## src/rtl/byte_strip_pkg.sv

```systemverilog
// rtl/byte_strip_pkg.sv - framing symbols and scheduler state encoding shared by the striper front end
package byte_strip_pkg;

    localparam logic [7:0] SYM_STP   = 8'hfb;
    localparam logic [7:0] SYM_SDP   = 8'h5c;
    localparam logic [7:0] SYM_END   = 8'hfd;
    localparam logic [7:0] SYM_EDB   = 8'hfe;
    localparam logic [7:0] SYM_COM   = 8'hbc;
    localparam logic [7:0] SYM_SKP   = 8'h1c;
    localparam logic [7:0] SYM_IDL   = 8'h7c;
    localparam logic [7:0] IDLE_DATA = 8'h00;

    typedef enum logic [1:0] {
        ST_IDLE,
        ST_PAYLOAD,
        ST_PAD,
        ST_SKPOS
    } sched_state_t;

endpackage

```

## src/rtl/skp_timer.sv

```systemverilog
// rtl/skp_timer.sv - slot counter that raises a pending SKP request every SKP_INTERVAL slots
module skp_timer #(
    parameter int SKP_INTERVAL = 64
) (
    input  logic i_clk,
    input  logic i_reset,
    input  logic i_slot_end,
    input  logic i_clear,
    output logic o_pending
);

    localparam int CW = $clog2(SKP_INTERVAL);
    localparam logic [CW-1:0] COUNT_LAST = CW'(SKP_INTERVAL - 1);

    logic [CW-1:0] r_count;
    logic          r_pending;
    logic          w_wrap;

    assign w_wrap    = i_slot_end && (r_count == COUNT_LAST);
    assign o_pending = r_pending;

    always_ff @(posedge i_clk) begin
        if (i_reset) begin
            r_count   <= '0;
            r_pending <= 1'b0;
        end else begin
            if (i_slot_end) begin
                r_count <= w_wrap ? '0 : r_count + CW'(1);
            end
            // set happens on a slot's last lane, clear on lane 0, so they never collide
            if (w_wrap) begin
                r_pending <= 1'b1;
            end else if (i_clear) begin
                r_pending <= 1'b0;
            end
        end
    end

endmodule

```

## src/rtl/stripe_scheduler.sv

```systemverilog
// rtl/stripe_scheduler.sv - TLP/DLLP framing scheduler feeding the byte striper one symbol per clock
module stripe_scheduler
    import byte_strip_pkg::*;
#(
    parameter int LANES        = 4,
    parameter int BITS         = 8,
    parameter int SKP_INTERVAL = 64
) (
    input  logic                      i_clk,
    input  logic                      i_reset,
    input  logic                      i_tlp_req,
    input  logic [BITS-1:0]           i_tlp_data,
    input  logic                      i_tlp_last,
    input  logic                      i_tlp_abort,
    output logic                      o_tlp_ack,
    input  logic                      i_dllp_req,
    input  logic [BITS-1:0]           i_dllp_data,
    input  logic                      i_dllp_last,
    output logic                      o_dllp_ack,
    output logic [BITS-1:0]           o_d,
    output logic                      o_dk,
    output logic [$clog2(LANES)-1:0]  o_lane_idx,
    output logic                      o_active
);

    localparam int LW = $clog2(LANES);
    localparam logic [LW-1:0] LANE_LAST = LW'(LANES - 1);

    sched_state_t    r_state, w_next_state;
    logic [LW-1:0]   r_lane_nxt, r_lane_idx;
    logic            r_last_dllp, r_abort;
    logic [BITS-1:0] r_d, w_d, w_src_data;
    logic            r_dk, w_dk, r_active, w_active;
    logic            w_lane0, w_lane_last, w_last, w_pick_dllp;
    logic            w_take_grant, w_skp_clear, w_skp_pending;

    // r_last_dllp doubles as the current grant while in PAYLOAD/PAD
    assign w_lane0     = (r_lane_nxt == '0);
    assign w_lane_last = (r_lane_nxt == LANE_LAST);
    assign w_last      = r_last_dllp ? i_dllp_last : i_tlp_last;
    assign w_src_data  = r_last_dllp ? i_dllp_data : i_tlp_data;
    assign w_pick_dllp = i_dllp_req && (!i_tlp_req || !r_last_dllp);
    assign o_tlp_ack   = (r_state == ST_PAYLOAD) && !r_last_dllp && !i_reset;
    assign o_dllp_ack  = (r_state == ST_PAYLOAD) &&  r_last_dllp && !i_reset;

    assign o_d        = r_d;
    assign o_dk       = r_dk;
    assign o_lane_idx = r_lane_idx;
    assign o_active   = r_active;

    skp_timer #(.SKP_INTERVAL(SKP_INTERVAL)) u_skp_timer (
        .i_clk      (i_clk),
        .i_reset    (i_reset),
        .i_slot_end (w_lane_last),
        .i_clear    (w_skp_clear),
        .o_pending  (w_skp_pending)
    );

    always_comb begin
        w_next_state = r_state;
        w_d          = BITS'(IDLE_DATA);
        w_dk         = 1'b1;
        w_active     = 1'b0;
        w_take_grant = 1'b0;
        w_skp_clear  = 1'b0;
        case (r_state)
            ST_IDLE: begin
                if (w_lane0) begin
                    if (w_skp_pending) begin
                        w_d          = BITS'(SYM_COM);
                        w_dk         = 1'b0;
                        w_skp_clear  = 1'b1;
                        w_next_state = ST_SKPOS;
                    end else if (i_tlp_req || i_dllp_req) begin
                        w_d          = w_pick_dllp ? BITS'(SYM_SDP) : BITS'(SYM_STP);
                        w_dk         = 1'b0;
                        w_active     = 1'b1;
                        w_take_grant = 1'b1;
                        w_next_state = ST_PAYLOAD;
                    end
                end
            end
            ST_PAYLOAD: begin
                w_d      = w_src_data;
                w_active = 1'b1;
                if (w_last) begin
                    w_next_state = ST_PAD;
                end
            end
            ST_PAD: begin
                w_active = 1'b1;
                if (w_lane_last) begin
                    w_d          = r_abort ? BITS'(SYM_EDB) : BITS'(SYM_END);
                    w_dk         = 1'b0;
                    w_next_state = ST_IDLE;
                end
            end
            ST_SKPOS: begin
                w_d  = BITS'(SYM_SKP);
                w_dk = 1'b0;
                if (w_lane_last) begin
                    w_next_state = ST_IDLE;
                end
            end
            default: w_next_state = ST_IDLE;
        endcase
    end

    always_ff @(posedge i_clk) begin
        if (i_reset) begin
            r_state     <= ST_IDLE;
            r_lane_nxt  <= '0;
            r_last_dllp <= 1'b1;
            r_abort     <= 1'b0;
            r_d         <= BITS'(IDLE_DATA);
            r_dk        <= 1'b1;
            r_lane_idx  <= LANE_LAST;
            r_active    <= 1'b0;
        end else begin
            r_state    <= w_next_state;
            r_lane_nxt <= r_lane_nxt + LW'(1);
            r_d        <= w_d;
            r_dk       <= w_dk;
            r_lane_idx <= r_lane_nxt;
            r_active   <= w_active;
            if (w_take_grant) begin
                r_last_dllp <= w_pick_dllp;
            end
            if ((r_state == ST_PAYLOAD) && w_last) begin
                r_abort <= !r_last_dllp && i_tlp_abort;
            end
        end
    end

endmodule

```

## config.mk

```make
export PLATFORM = ihp-sg13g2
export DESIGN_NAME = stripe_scheduler
export DESIGN_NICKNAME = d
export VERILOG_FILES = /design/src/rtl/byte_strip_pkg.sv /design/src/rtl/skp_timer.sv /design/src/rtl/stripe_scheduler.sv
export SDC_FILE = /design/constraint.sdc
export NUM_CORES = 1
export LEC_CHECK = 0
export BUFFER_PORTS_ARGS = -buffer_cell sg13g2_buf_2
export CAP_MARGIN = 25
export CORE_MARGIN = 25
export CORE_UTILIZATION = 54
export CTS_BUF_LIST = sg13g2_buf_2
export DETAILED_ROUTE_END_ITERATION = 10
export GPL_TIMING_DRIVEN = 0
export PLACE_DENSITY_LB_ADDON = 0.2
export SYNTH_ARGS = -nofsm -noshare
export SYNTH_HDL_FRONTEND = slang
export SYNTH_SLANG_ARGS = --single-unit
```

## constraint.sdc

```tcl
create_clock -name i_clk -period 1.45 [get_ports i_clk]
set_clock_uncertainty 0.15 [all_clocks]
set_input_delay 0.145 -clock i_clk [delete_from_list [all_inputs] [get_ports i_clk]]
set_output_delay 0.145 -clock i_clk [all_outputs]
set_load 0.05 [all_outputs]
```

==> results by stage, run 1 <==
Status:
- The flow ran to the end, and the final reports show no timing, DRC or antenna violations.

Clocking:
- Clock-pin slew was measured on the worst setup and hold paths at 80 ps.
- TritonCTS built the clock tree.
- The clock drives 25 sinks.
- The insertion delay of the later-clocked pin in the worst-skew pair is 200 ps.
- The H-tree was split into 2 levels.
- The clock root buffer is buf_2.
- Counting along the longest clock path gives a buffer depth of 2.
- Clock tree synthesis inserted a total of 5 buffers.

Drt:
- The routed via count is about 1100.
- The mean number of vias per cell is 5.23.
- The count of nets left with antenna violations once routing finished came out at 0.
- The number of remaining DRC errors is 0.
- The detailed router's first-iteration violation count is 65.
- The number of search-and-repair iterations in the first detailed-routing pass is 4.
- The final routed wire length divided by cell count is 21.8 um.
- The routed design has 4.48 mm of wire.

Place:
- The routability-driven placement congestion ratio is 0.514.
- The placed wire-length estimate is 3.74 mm.
- During placement, the flow inserted port buffers numbering 35.

Logic synthesis:
- The count of state elements after synthesis is 25.
- Summing every instance area after synthesis gives approximately 2300 um^2.
- Ranked by total cell area, the synthesized netlist is headed by dfrbpq_1, mux2_1, a21oi_1.
- The area fraction in compound gates after synthesis is 10.5%.
- The library cell occupying the most area in the post-synthesis netlist is dfrbpq_1.
- The synthesized instance count is ~130.
- The dominant combinational cell family by area after synthesis is simple AND/OR/NAND/NOR gates.
- For this run, the number of Yosys warnings is 1.
- The register area share after synthesis is 53.3%.
- Yosys instantiated no cell more often than dfrbpq_1.
- The mux cell area share after synthesis is 6.31%.
- The synthesized area per cell is approximately 18 um^2.
- The xor/xnor cell area share of the yosys netlist is 4.42%.
- The number of library cell types mapped by synthesis is 29.
- The portion of synthesized cell area occupied by the leading cell type is 53.3%.
- For this run, the leading register cell type out of synthesis is dfrbpq_1.
- By count the netlist is led by dfrbpq_1, a21oi_1, nor2_1.
- The area share of and/or/nand/nor cells after synthesis is 19.4%.

Critical path:
- The family with the most delay on the worst path is simple AND/OR/NAND/NOR gates.
- The capturing element of the worst setup path is r_last_dllp.
- Data on the critical path is required at its endpoint by 1390 ps.
- The kind of critical path is reg -> reg.
- The launch point of the critical path is r_state[0].
- Walking the worst path, the cells encountered are buf_8, buf_1, or4_2, nor3_2, nand2_2, a21o_1.
- In this run the critical register-to-register path is launched from r_state[0].
- The kind of end point of the critical path is a flip-flop.
- In this run the number of cells on the critical path is 6.
- The buffering stage count on the worst path with inverters included is 2.
- The worst register-to-register path ends at r_last_dllp.
- The peak fanout along the critical path is 8.
- The path depth of the worst reg2reg path is 6.
- For this design, the slowest cell found on the critical path is or4_2.
- The worst path arrival time is around 1300 ps.
- The setup slack of the most critical reg-to-reg path is 70 ps.
- For this run, the slowest stage of the critical path takes 310 ps.
- The type of element launching the critical path is a flip-flop.

Timing:
- Setup violations remaining at the end of the flow were counted as 0.
- The final-report hold violation count is 0.
- Setup total negative slack on the finished layout was measured at 0 ps.
- The measured slew at the worst slew-check pin is 194 ps.
- The max-slew violation count is 0.
- Of the available clock period, the critical path in the final layout requires around 95%.
- The highest attainable clock frequency is ~730 MHz.
- The max-fanout violation count is 0.
- The max-slew headroom at the worst pin is 92.3%.
- Counting I/O delays and the setup requirement, the final critical path takes 1380 ps.
- Setup repair after global routing left no endpoint under its margin.

Floorplanning:
- The floorplan has 16 rows.
- The floorplan step set the die height to about 120 um.
- The horizontal extent of the die is approximately 120 um.
- The initial cell density of the core is 58.7%.
- The top-level port count is 37.
- The number of well-tap cells placed is 0.
- The region available for standard cell placement spans 3920 um^2.
- The floorplan step defined a die boundary enclosing 13300 um^2.

Global routing:
- The total global routing overflow is 0.
- The first global-routing pass estimated roughly 6.8 mm of wire.
- The number of global-route vias before repair was 1029.
- The combined global-route utilization of all metal layers is under 10%.
- Entering global routing, the biggest net connects 9 pins.
- The number of antenna violations at the first check in global routing is 0.

Flow run:
- The number of max-cap violations is 0.

Layout:
- The share of the core filled with cells in the final layout is 75.1%.
- The count of nets after finishing is approximately 230.
- 0 antenna diodes ended up in the layout.
- The fraction of final layout cells with drive strength greater than 1 is 23.3%.
- The area used by sequential logic in the layout is 1220 um^2.
- From synthesis to final layout, the design area changed by 28.0%.
- After filler insertion, the fill cell instance count of the layout stands at approximately 180.
- The area taken by multi-input logic gates is 934 um^2.

Power and ir drop:
- IR analysis of the VDD net gives a maximum drop of about 3.6 mV.
- In this run the power density over the cells is 530 nW/um^2.
- The static leakage is 78.5 nW.

Worst hold path:
- The worst hold path belongs to the class in -> reg.
[final cells by class]
cell class	count	area share [%]
flip-flops and latches	25	41.6
multi-input cells	89	31.8
repair buffers	45	13.9
tie cells	25	6.17
plain buffers	8	3.39
clock buffers	5	1.54
inverters	6	1.11
clock inverters	3	0.555
[worst reg2reg max path, delay by kind of cell (launching register included)]
family	cells	stage delay (ps)
compound gates	1	130
buf+inv	2	200
simple gates	3	600
flops	1	200
[power breakdown]
group          internal [W]  switching, W
logic              0.000136      0.000200
registers          0.000993     0.0000134
clock network     0.0000758      0.000143
total               0.00120      0.000356
[cell families after synthesis]
family,count (synthesis)
simple gates,50
flops,25
compound gates,24
buf+inv,14
mux,8
xor+xnor,7
other cells,1
[sequential cells by signal, indices dropped and copies added (netlist names)]
signal and flops:
o_dk 1, o_active 1, o_d 8, o_lane_idx 2, r_state 2, r_lane_nxt 2
u_skp_timer.r_count 6, u_skp_timer.o_pending 1, r_last_dllp 1, r_abort 1
[placed cells by master, fill, tap and decap left out, types with 2 or more instances in the layout]
master,synthesis,final
mux2_1,8,8
nand3_1,3,3
a21oi_1,13,13
and4_1,2,2
inv_1,6,9
dlygate4sd3_1,0,2
dfrbpq_1,25,25
tiehi,1,25
nor3_1,6,6
a21o_1,3,3
or2_1,4,4
xor2_1,4,4
o21ai_1,3,3
buf_2,1,41
nor2b_1,3,3
buf_1,4,12
nand2_1,10,10
buf_8,2,2
nor2_1,12,12
a22oi_1,4,4
xnor2_1,3,3
nand2b_1,4,4
[worst min-delay path by stage]
| stage | start | slack, ps | cells past startpoint | to |
|---|---|---|---|---|
| global placement | r_abort | 150 | 2 | r_abort |
| finish | i_reset | 40 | 2 | r_state[0] |
| floorplan | i_tlp_last | 120 | 2 | r_abort |
| global route | i_reset | 50 | 2 | r_state[0] |
| CTS | i_reset | 40 | 2 | r_state[0] |
| detailed placement | r_abort | 160 | 2 | r_abort |
[routing by layer]
metal / part of all wire, % / wire length (um) / global-route usage (%) / vias to the layer above
Metal4: 2.9 / 129 / 0.102 / 0
Metal3: 40 / 1770 / 6.52 / 23
Metal5: 0 / 0 / 0 / -
Metal2: 58 / 2580 / 12.1 / 471
Metal1: - / - / - / 583
[metrics by stage]
stage               power [W]  hold slack, ps  setup WS [ps]  cells  cell area, um^2
floorplan             0.00126             116            224    153             2470
global placement      0.00134             154            273    188             2790
detailed placement    0.00136             161            120    196             2850
CTS                   0.00157            43.0           91.1    206             2940
global route          0.00162            50.1           3.03    206             2940
finish                0.00156            38.2           73.3    206             2940
[repair_timing]
item	4_1_cts	5_1_grt
hold endpoints to repair	1	0
hold buffers	2	0
resized for setup	0	0
setup buffers	0	0
No activity file was read; power rests on OpenSTA's default activity.
==> run 2: changes to the inputs <==
- ABC_AREA: not set -> 1
==> run 2 against run 1 <==
Synthesized area down 1.4%. Hold slack worse by 5.4 ps. Via count up 8.6%. Combinational power about the same. Sequential share of layout area up 0.28 points. Sequential power about the same. Cell area down 0.68%. Register-to-register slack better by 200 ps. Die area down 0.81%. Power up 1.1%. Fmax up 0.16%. Highest routed layer unchanged.
==> results by stage, run 2 <==
Status:
- The flow ran to the end, and the final reports show no timing, DRC or antenna violations.

Global routing:
- The number of antenna violations at the first check in global routing was 0.
- The total overflow left after global routing is 0.
- The number of global-route vias before repair came to between 1000 and 1500.
- The first-pass GRT wire length is roughly 7 mm.
- The maximum number of pins on one net before global-route repair is 9.
- In the global route stage, overall resource usage came out at 5.02%.

Logic synthesis:
- Summing every instance area after synthesis gives 2270 um^2.
- The portion of synthesized cell area occupied by the leading cell type is 54.0%.
- The library cell occupying the most area in the post-synthesis netlist is dfrbpq_1.
- The most frequently used flop master after synthesis is dfrbpq_1.
- Among all cell types in the netlist, the one instantiated most often is nor2_1.
- Counting instances in the post-synthesis netlist gives the leading cell types as nor2_1, nand2_1, dfrbpq_1.
- After synthesis, the cell types taking the most area are dfrbpq_1, nor2_1, nand2_1.
- The number of different library cells used by synthesis comes to 21.
- The synthesized area per cell is 14.9 um^2.
- Counting flops and latches in the post-synthesis netlist gives 25.
- The register area share after synthesis is 54.0%.
- For this run, the number of Yosys warnings is 1.
- Synthesis handed over a netlist of 152 instances.

Critical path:
- The worst path arrival time is ~1100 ps.
- The peak fanout along the critical path is 8.
- The reg-to-reg critical path endpoint is o_d[2].
- The setup slack of the most critical reg-to-reg path is 270 ps.
- The worst setup path is captured at a primary output.
- The number of cells on the worst reg-to-reg path is 8.
- At the worst endpoint, the required time is 1150 ps.
- The launch point of the worst reg-to-reg path is r_state[1].
- The worst setup path is launched from an input port.
- The kind of critical path is in -> out.

Timing:
- The max-slew violation count is 0.
- The number of failing setup endpoints in the final timing report is 0.
- Setup repair after global routing left no endpoint under its margin.
- At the pin with the least slew margin, the transition time is 168 ps.
- The summed negative setup slack over all endpoints is 0 ps.
- The worst pin sits at a relative slew slack of 93.3%.
- The final critical-path share of the clock period is 94.8%.
- The highest attainable clock frequency is 728 MHz.
- The clock period could shrink to 1370 ps.
- The max-fanout violation count is 0.
- The final-report hold violation count is 0.

Drt:
- The amount of wire on Metal4 after detailed routing is 195 um.
- The final routed wire length divided by cell count is between 20 and 25 um.
- The detail route stage leaves a number of antenna-violating nets equal to 0.
- The first routing iteration left 96 violations.
- After detailed routing, the number of vias per cell comes to 5.15.
- The routed via count is 1170.
- The detailed-routed wire length on Metal3 is 1.97 mm.
- The Metal2 layer wirelength in the final routing is between 2 and 2.5 mm.
- Summed over all layers, the routed wires come to 4.56 mm.
- In the routed design, unresolved DRC markers number 0.
- For this run, the detailed router's first-pass iteration total came to 4.

Clocking:
- For the worst-skew pair, the clock arrives at the later sink with an insertion delay of 200 ps.
- The clock-pin transition on the worst setup and hold timing paths is 70 ps.
- The tree built by TritonCTS fans out to 25 sinks.
- Clock tree synthesis inserted a total of 5 buffers.
- The number of buffers between clock root and the deepest sink is 2.
- The H-tree was split into 2 levels.
- TritonCTS built the clock tree.
- The tree is rooted in a buf_2.
- The buffer count from post-CTS setup fixing is 0.

Layout:
- The final cell count without fillers is approximately 230.
- The register with the most flip-flops in the layout has 8 of them.
- The area growth from synthesis to layout is 29.0%.
- Of the cells placed in the final design, the portion with a size suffix greater than 1 is between 20% and 30%.
- The net count of the finished layout is approximately 250.
- Counting the fill cells in the layout gives around 180.
- The library cell used most frequently in the layout, excluding fill and tap cells, is buf_2.
- The library cells used most frequently in the layout, excluding fill and tap cells, are buf_2, nor2_1, nand2_1, dfrbpq_1, tiehi.
- The repair_antennas step left the layout with diodes totalling 0.

Worst hold path:
- In this run the worst hold path is classified as in -> reg.
- For hold timing, the worst endpoint is o_d[6].
- In this run the most critical hold path is launched from i_dllp_data[6].
- The count of cells along the worst hold path is 3.

Floorplanning:
- From bottom edge to top edge, the die measures 115 um.
- The site row count is 16.
- The die covers 13200 um^2.
- The floorplan step set the die width to 115 um.
- Once the floorplan was initialized, standard cells occupied between 50% and 60% of the core.
- For this design the top-level I/O count stands at 37.
- The number of well-tap cells placed is 0.
- After floorplanning, the core was sized to cover 3890 um^2.

Flow run:
- Across the run, the number of max-cap violations was 0.

Power and ir drop:
- The static leakage is 76.5 nW.
- Dividing total power by cell area gives a power density of 540 nW/um^2.
- The worst-case IR drop observed on VDD is 4.49 mV.

Place:
- The placed wire-length estimate is between 3 and 4 mm.
- After detailed placement, the design holds a cell count of roughly 220.
- Input and output buffers added on the ports amount to 36.
- Routability-driven placement finished with a final weighted congestion of 0.536.
==> run 2: cell type report <==
cell class / instances / area, um^2 / area share [%]
timing repair buffer: 43 / 421 / 14.4
clock buffer: 5 / 45.4 / 1.55
sequential: 25 / 1220 / 41.9
clock inverter: 3 / 16.3 / 0.559
buffer: 2 / 14.5 / 0.497
tie: 25 / 181 / 6.21
inverter: 12 / 72.6 / 2.48
multi-input combinational: 112 / 947 / 32.4
==> run 2: repair_timing <==
action / in CTS / in global routing
endpoints found under the setup margin: 0 / 2
hold buffers: 4 / 0
endpoints found under the hold margin: 3 / 0
resized for setup: 0 / 2
==> run 2: logic make-up (layout without fill, tap and decap cells) <==
group	count (synthesis)	after routing	share of synthesized area (%)
compound gates	16	16	6.56
other cells	1	25	0.320
simple gates	96	96	35.2
flops	25	25	54.0
buf+inv	14	65	3.84
==> run 2: worst max-delay path: stages <==
cell and delay, ps:
dlygate4sd3_1 360, buf_2 80, buf_1 80, buf_2 120
nor3_1 130, buf_4 160
==> run 2: worst max path at each step <==
| stage | depth (start not counted) | endpoint | slack [ps] | from |
|---|---|---|---|---|
| 4_1_cts | 6 | o_tlp_ack | 10 | i_reset |
| 3_5_place_dp | 8 | o_d[2] | 300 | r_state[1] |
| 3_3_place_gp | 7 | o_d[2] | 380 | r_state[1] |
| 5_1_grt | 6 | o_dllp_ack | 3 | i_reset |
| 2_1_floorplan | 3 | o_dllp_ack | 290 | r_state[1] |
| 6_report | 6 | o_dllp_ack | 80 | i_reset |
==> run 2: stage by stage <==
stage	utilization [%]	hold slack [ps]	total power (W)	area, um^2	worst slack (ps)
2_1_floorplan	-	116	0.00127	2440	295
3_3_place_gp	71.1	146	0.00137	2770	384
3_5_place_dp	71.7	151	0.00138	2790	297
4_1_cts	75.0	15.3	0.00159	2920	12.7
5_1_grt	75.1	15.4	0.00165	2920	2.71
6_report	75.1	32.7	0.00158	2920	75.4
==> run 2: metal layers <==
layer   global-route usage (%)  share of wire [%]  vias up
Metal1                       -                  -      632
Metal2                    13.3                 52      504
Metal3                    7.51                 43       34
Metal4                       0                4.3        0
Metal5                       0                  0        -
==> run 2: power breakdown <==
group | switching, W | total [W] | internal, W
registers | 0.0000251 | 0.00103 | 0.00101
logic | 0.000225 | 0.000336 | 0.000111
clock network | 0.000136 | 0.000212 | 0.0000754
==> run 3: changes to the inputs <==
- RECOVER_POWER: not set -> 25
==> run 3 against run 2 <==
Cell count is the same. Cell area shrank 0.43%. Core utilization shrank 0.33 points. Clock power is essentially flat. Sequential share of layout area grew 0.18 points. Die area is the same. Setup slack gained 5.3 ps. Critical path depth is the same.
==> results by stage, run 3 (synthesized netlist as in run 2, its figures left out) <==
Timing:
- Subtracting the final worst setup slack from the clock period gives 1370 ps.
- The measured slew at the worst slew-check pin is 226 ps.
- Derived from the worst setup path, the maximum achievable clock frequency is 730 MHz.
- The max-slew headroom at the worst pin is between 90 and 100%.
- The max-slew violation count is 0.
- Setup repair after global routing left no endpoint under its margin.
- The final critical path takes up 94.4% of the cycle.
- The final-report hold violation count is 0.
- The summed negative setup slack over all endpoints is 0 ps.
- Setup violations remaining at the end of the flow were counted as 0.
- The max-fanout violation count is 0.

Floorplanning:
- For this configuration, the core starts out at a cell density of ~60%.
- The die is 115 um tall.
- The site row count is 16.
- From left edge to right edge, the die measures 115 um.
- The area of the core is just under 4000 um^2.
- The flow inserted 0 tap cells.
- The die covers 13200 um^2.
- The top-level port count is 37.

Place:
- Buffers placed on the I/O ports in this run total 36.
- The cell total after placement is roughly 220.
- Routability-driven placement finished with a final weighted congestion of 0.536.
- Detailed placement ended at an HPWL of 3.81 mm.

Critical path:
- The worst path arrival time is roughly 1100 ps.
- The type of element launching the critical path is an input port.
- The critical path is of the in -> out type.
- Data on the critical path is required at its endpoint by 1150 ps.
- STA classifies the critical path endpoint as a primary output.
- Of all nets on the critical path, the largest fanout is 8.
- The path depth of the worst reg2reg path is 8.
- The reg-to-reg critical path endpoint is o_d[2].
- The buffering stage count on the worst path with inverters included is 5.
- Traced cell by cell, the critical path runs through dlygate4sd3_1, buf_1, buf_1, buf_2, nor3_1, buf_4.
- Counting stages on the worst path, the most repeated cell is buf_1.
- The family with the most delay on the worst path is buffers and inverters.
- The worst register-to-register path begins at r_state[1].
- The delay of the slowest critical-path stage is about 360 ps.
- In this run the register-to-register setup slack is 270 ps.
- The cell with the largest stage delay on the worst path is dlygate4sd3_1.

Global routing:
- The number of antenna violations at the first check in global routing is 0.
- Entering global routing, the biggest net connects 9 pins.
- The number of global-route vias before repair is 1128.
- The total global routing overflow is 0.
- Global routing consumed, over all layers together, 5.02% of the routing resources.
- The first global-routing pass estimated approximately 7 mm of wire.

Layout:
- The share of the core filled with cells in the final layout is between 70% and 80%.
- The fraction of final layout cells with drive strength greater than 1 is 20.3%.
- The final cell count without fillers is between 200 and 250.
- The count of nets after finishing is between 200 and 250.
- In the layout the commonest cells are buf_2, nor2_1, nand2_1, dfrbpq_1, tiehi.
- The repair_antennas step left the layout with diodes totalling 0.
- The flip-flop count of the largest register after layout is 8.
- The area growth from synthesis to layout is 28.4%.
- The most common cell after layout, fill and taps aside is buf_2.

Worst hold path:
- The count of cells along the worst hold path is 3.
- The min-delay analysis places its worst path in the category in -> reg.
- The worst min-delay path endpoint is o_d[6].
- In this run the most critical hold path is launched from i_dllp_data[6].

Power and ir drop:
- The static leakage is about 76 nW.
- Across the VDD grid, the largest voltage drop is 4.49 mV.
- The power per standard cell area is 541 nW/um^2.

Drt:
- The detailed-routed wire length on Metal3 is 1.97 mm.
- The number of search-and-repair iterations in the first detailed-routing pass is 4.
- The number of remaining DRC errors is 0.
- Dividing the detail-routed via count by the number of cells gives 5.14.
- The detailed router put a total of 2.38 mm of wire on Metal2.
- The amount of wire on Metal4 after detailed routing is ~200 um.
- The final route contains 1167 vias.
- The final layout contains routed wiring with a total length of 4.55 mm.
- The detail route stage leaves a number of antenna-violating nets equal to 0.
- The final routed wire length divided by cell count is approximately 20 um.
- The detailed router's first-iteration violation count is 113.

Clocking:
- The TritonCTS clock tree is built.
- In this run the number of H-tree levels came out at 2.
- The clock-pin transition on the worst setup and hold timing paths is 70 ps.
- The buffer count from post-CTS setup fixing is 0.
- The clock drives 25 sinks.
- The clock passes through at most 2 buffers.
- Counting the buffers created by CTS gives 5.
- CTS placed an instance of buf_2 at the clock tree root.
- The insertion delay of the later-clocked pin in the worst-skew pair is 200 ps.

Status:
- The run finished with clean final reports.

Flow run:
- Max-cap violations in this run came to 0.
[run 3: cell count changes in the layout (fill, tap and decap cells not counted)]
| cell | delta |
|---|---|
| buf_1 | +7 |
| buf_2 | -7 |
[run 3: worst max-delay path by stage]
| stage | end | depth (start not counted) | from |
|---|---|---|---|
| CTS | o_tlp_ack | 6 | i_reset |
| global route | o_dllp_ack | 6 | i_reset |
| global placement | o_d[2] | 7 | r_state[1] |
| floorplan | o_dllp_ack | 3 | r_state[1] |
| finish | o_dllp_ack | 6 | i_reset |
| detailed placement | o_d[2] | 8 | r_state[1] |
[run 3: power by group]
part	internal (W)	switching [W]
sequential	0.00101	0.0000247
clock	0.0000754	0.000136
combinational	0.000106	0.000224
[run 3: repair_timing]
item                       CTS  global route
hold buffers                 4             0
setup endpoints to repair    0             2
gates resized for setup      0             2
hold endpoints to repair     3             0
[run 3: worst register-to-register path: stages, from the launching register on]
cell and delay [ps]:
dfrbpq_1 250, inv_4 50, nand2_2 110, nor2_2 80, buf_1 170, nand2_1 90, nand3b_1 60, nor2_1 40
nor2_1 60
[run 3: metrics by stage]
stage                     setup WS (ps)  cell area [um^2]  hold WS [ps]  total power [W]
after floorplan                     295              2440           116          0.00127
after global placement              384              2770           146          0.00137
after detailed placement            297              2790           151          0.00138
after CTS                          12.7              2920          15.3          0.00159
after global routing               2.04              2910          15.4          0.00165
final                              80.8              2910          32.7          0.00157
[run 3: final cells by class]
type	instances	area [um^2]
inverters	12	72.6
tie cells	25	181
clock buffers	5	45.4
clock inverters	3	16.3
repair buffers	43	408
fillers	182	980
flip-flops and latches	25	1220
plain buffers	2	14.5
multi-input cells	112	947
[run 3: metal layers]
| metal | vias up | GRT usage (%) | part of all wire [%] |
|---|---|---|---|
| Metal1 | 632 | - | - |
| Metal2 | 501 | 13.3 | 52 |
| Metal3 | 34 | 7.51 | 43 |
| Metal4 | 0 | 0 | 4.3 |
| Metal5 | - | 0 | 0 |
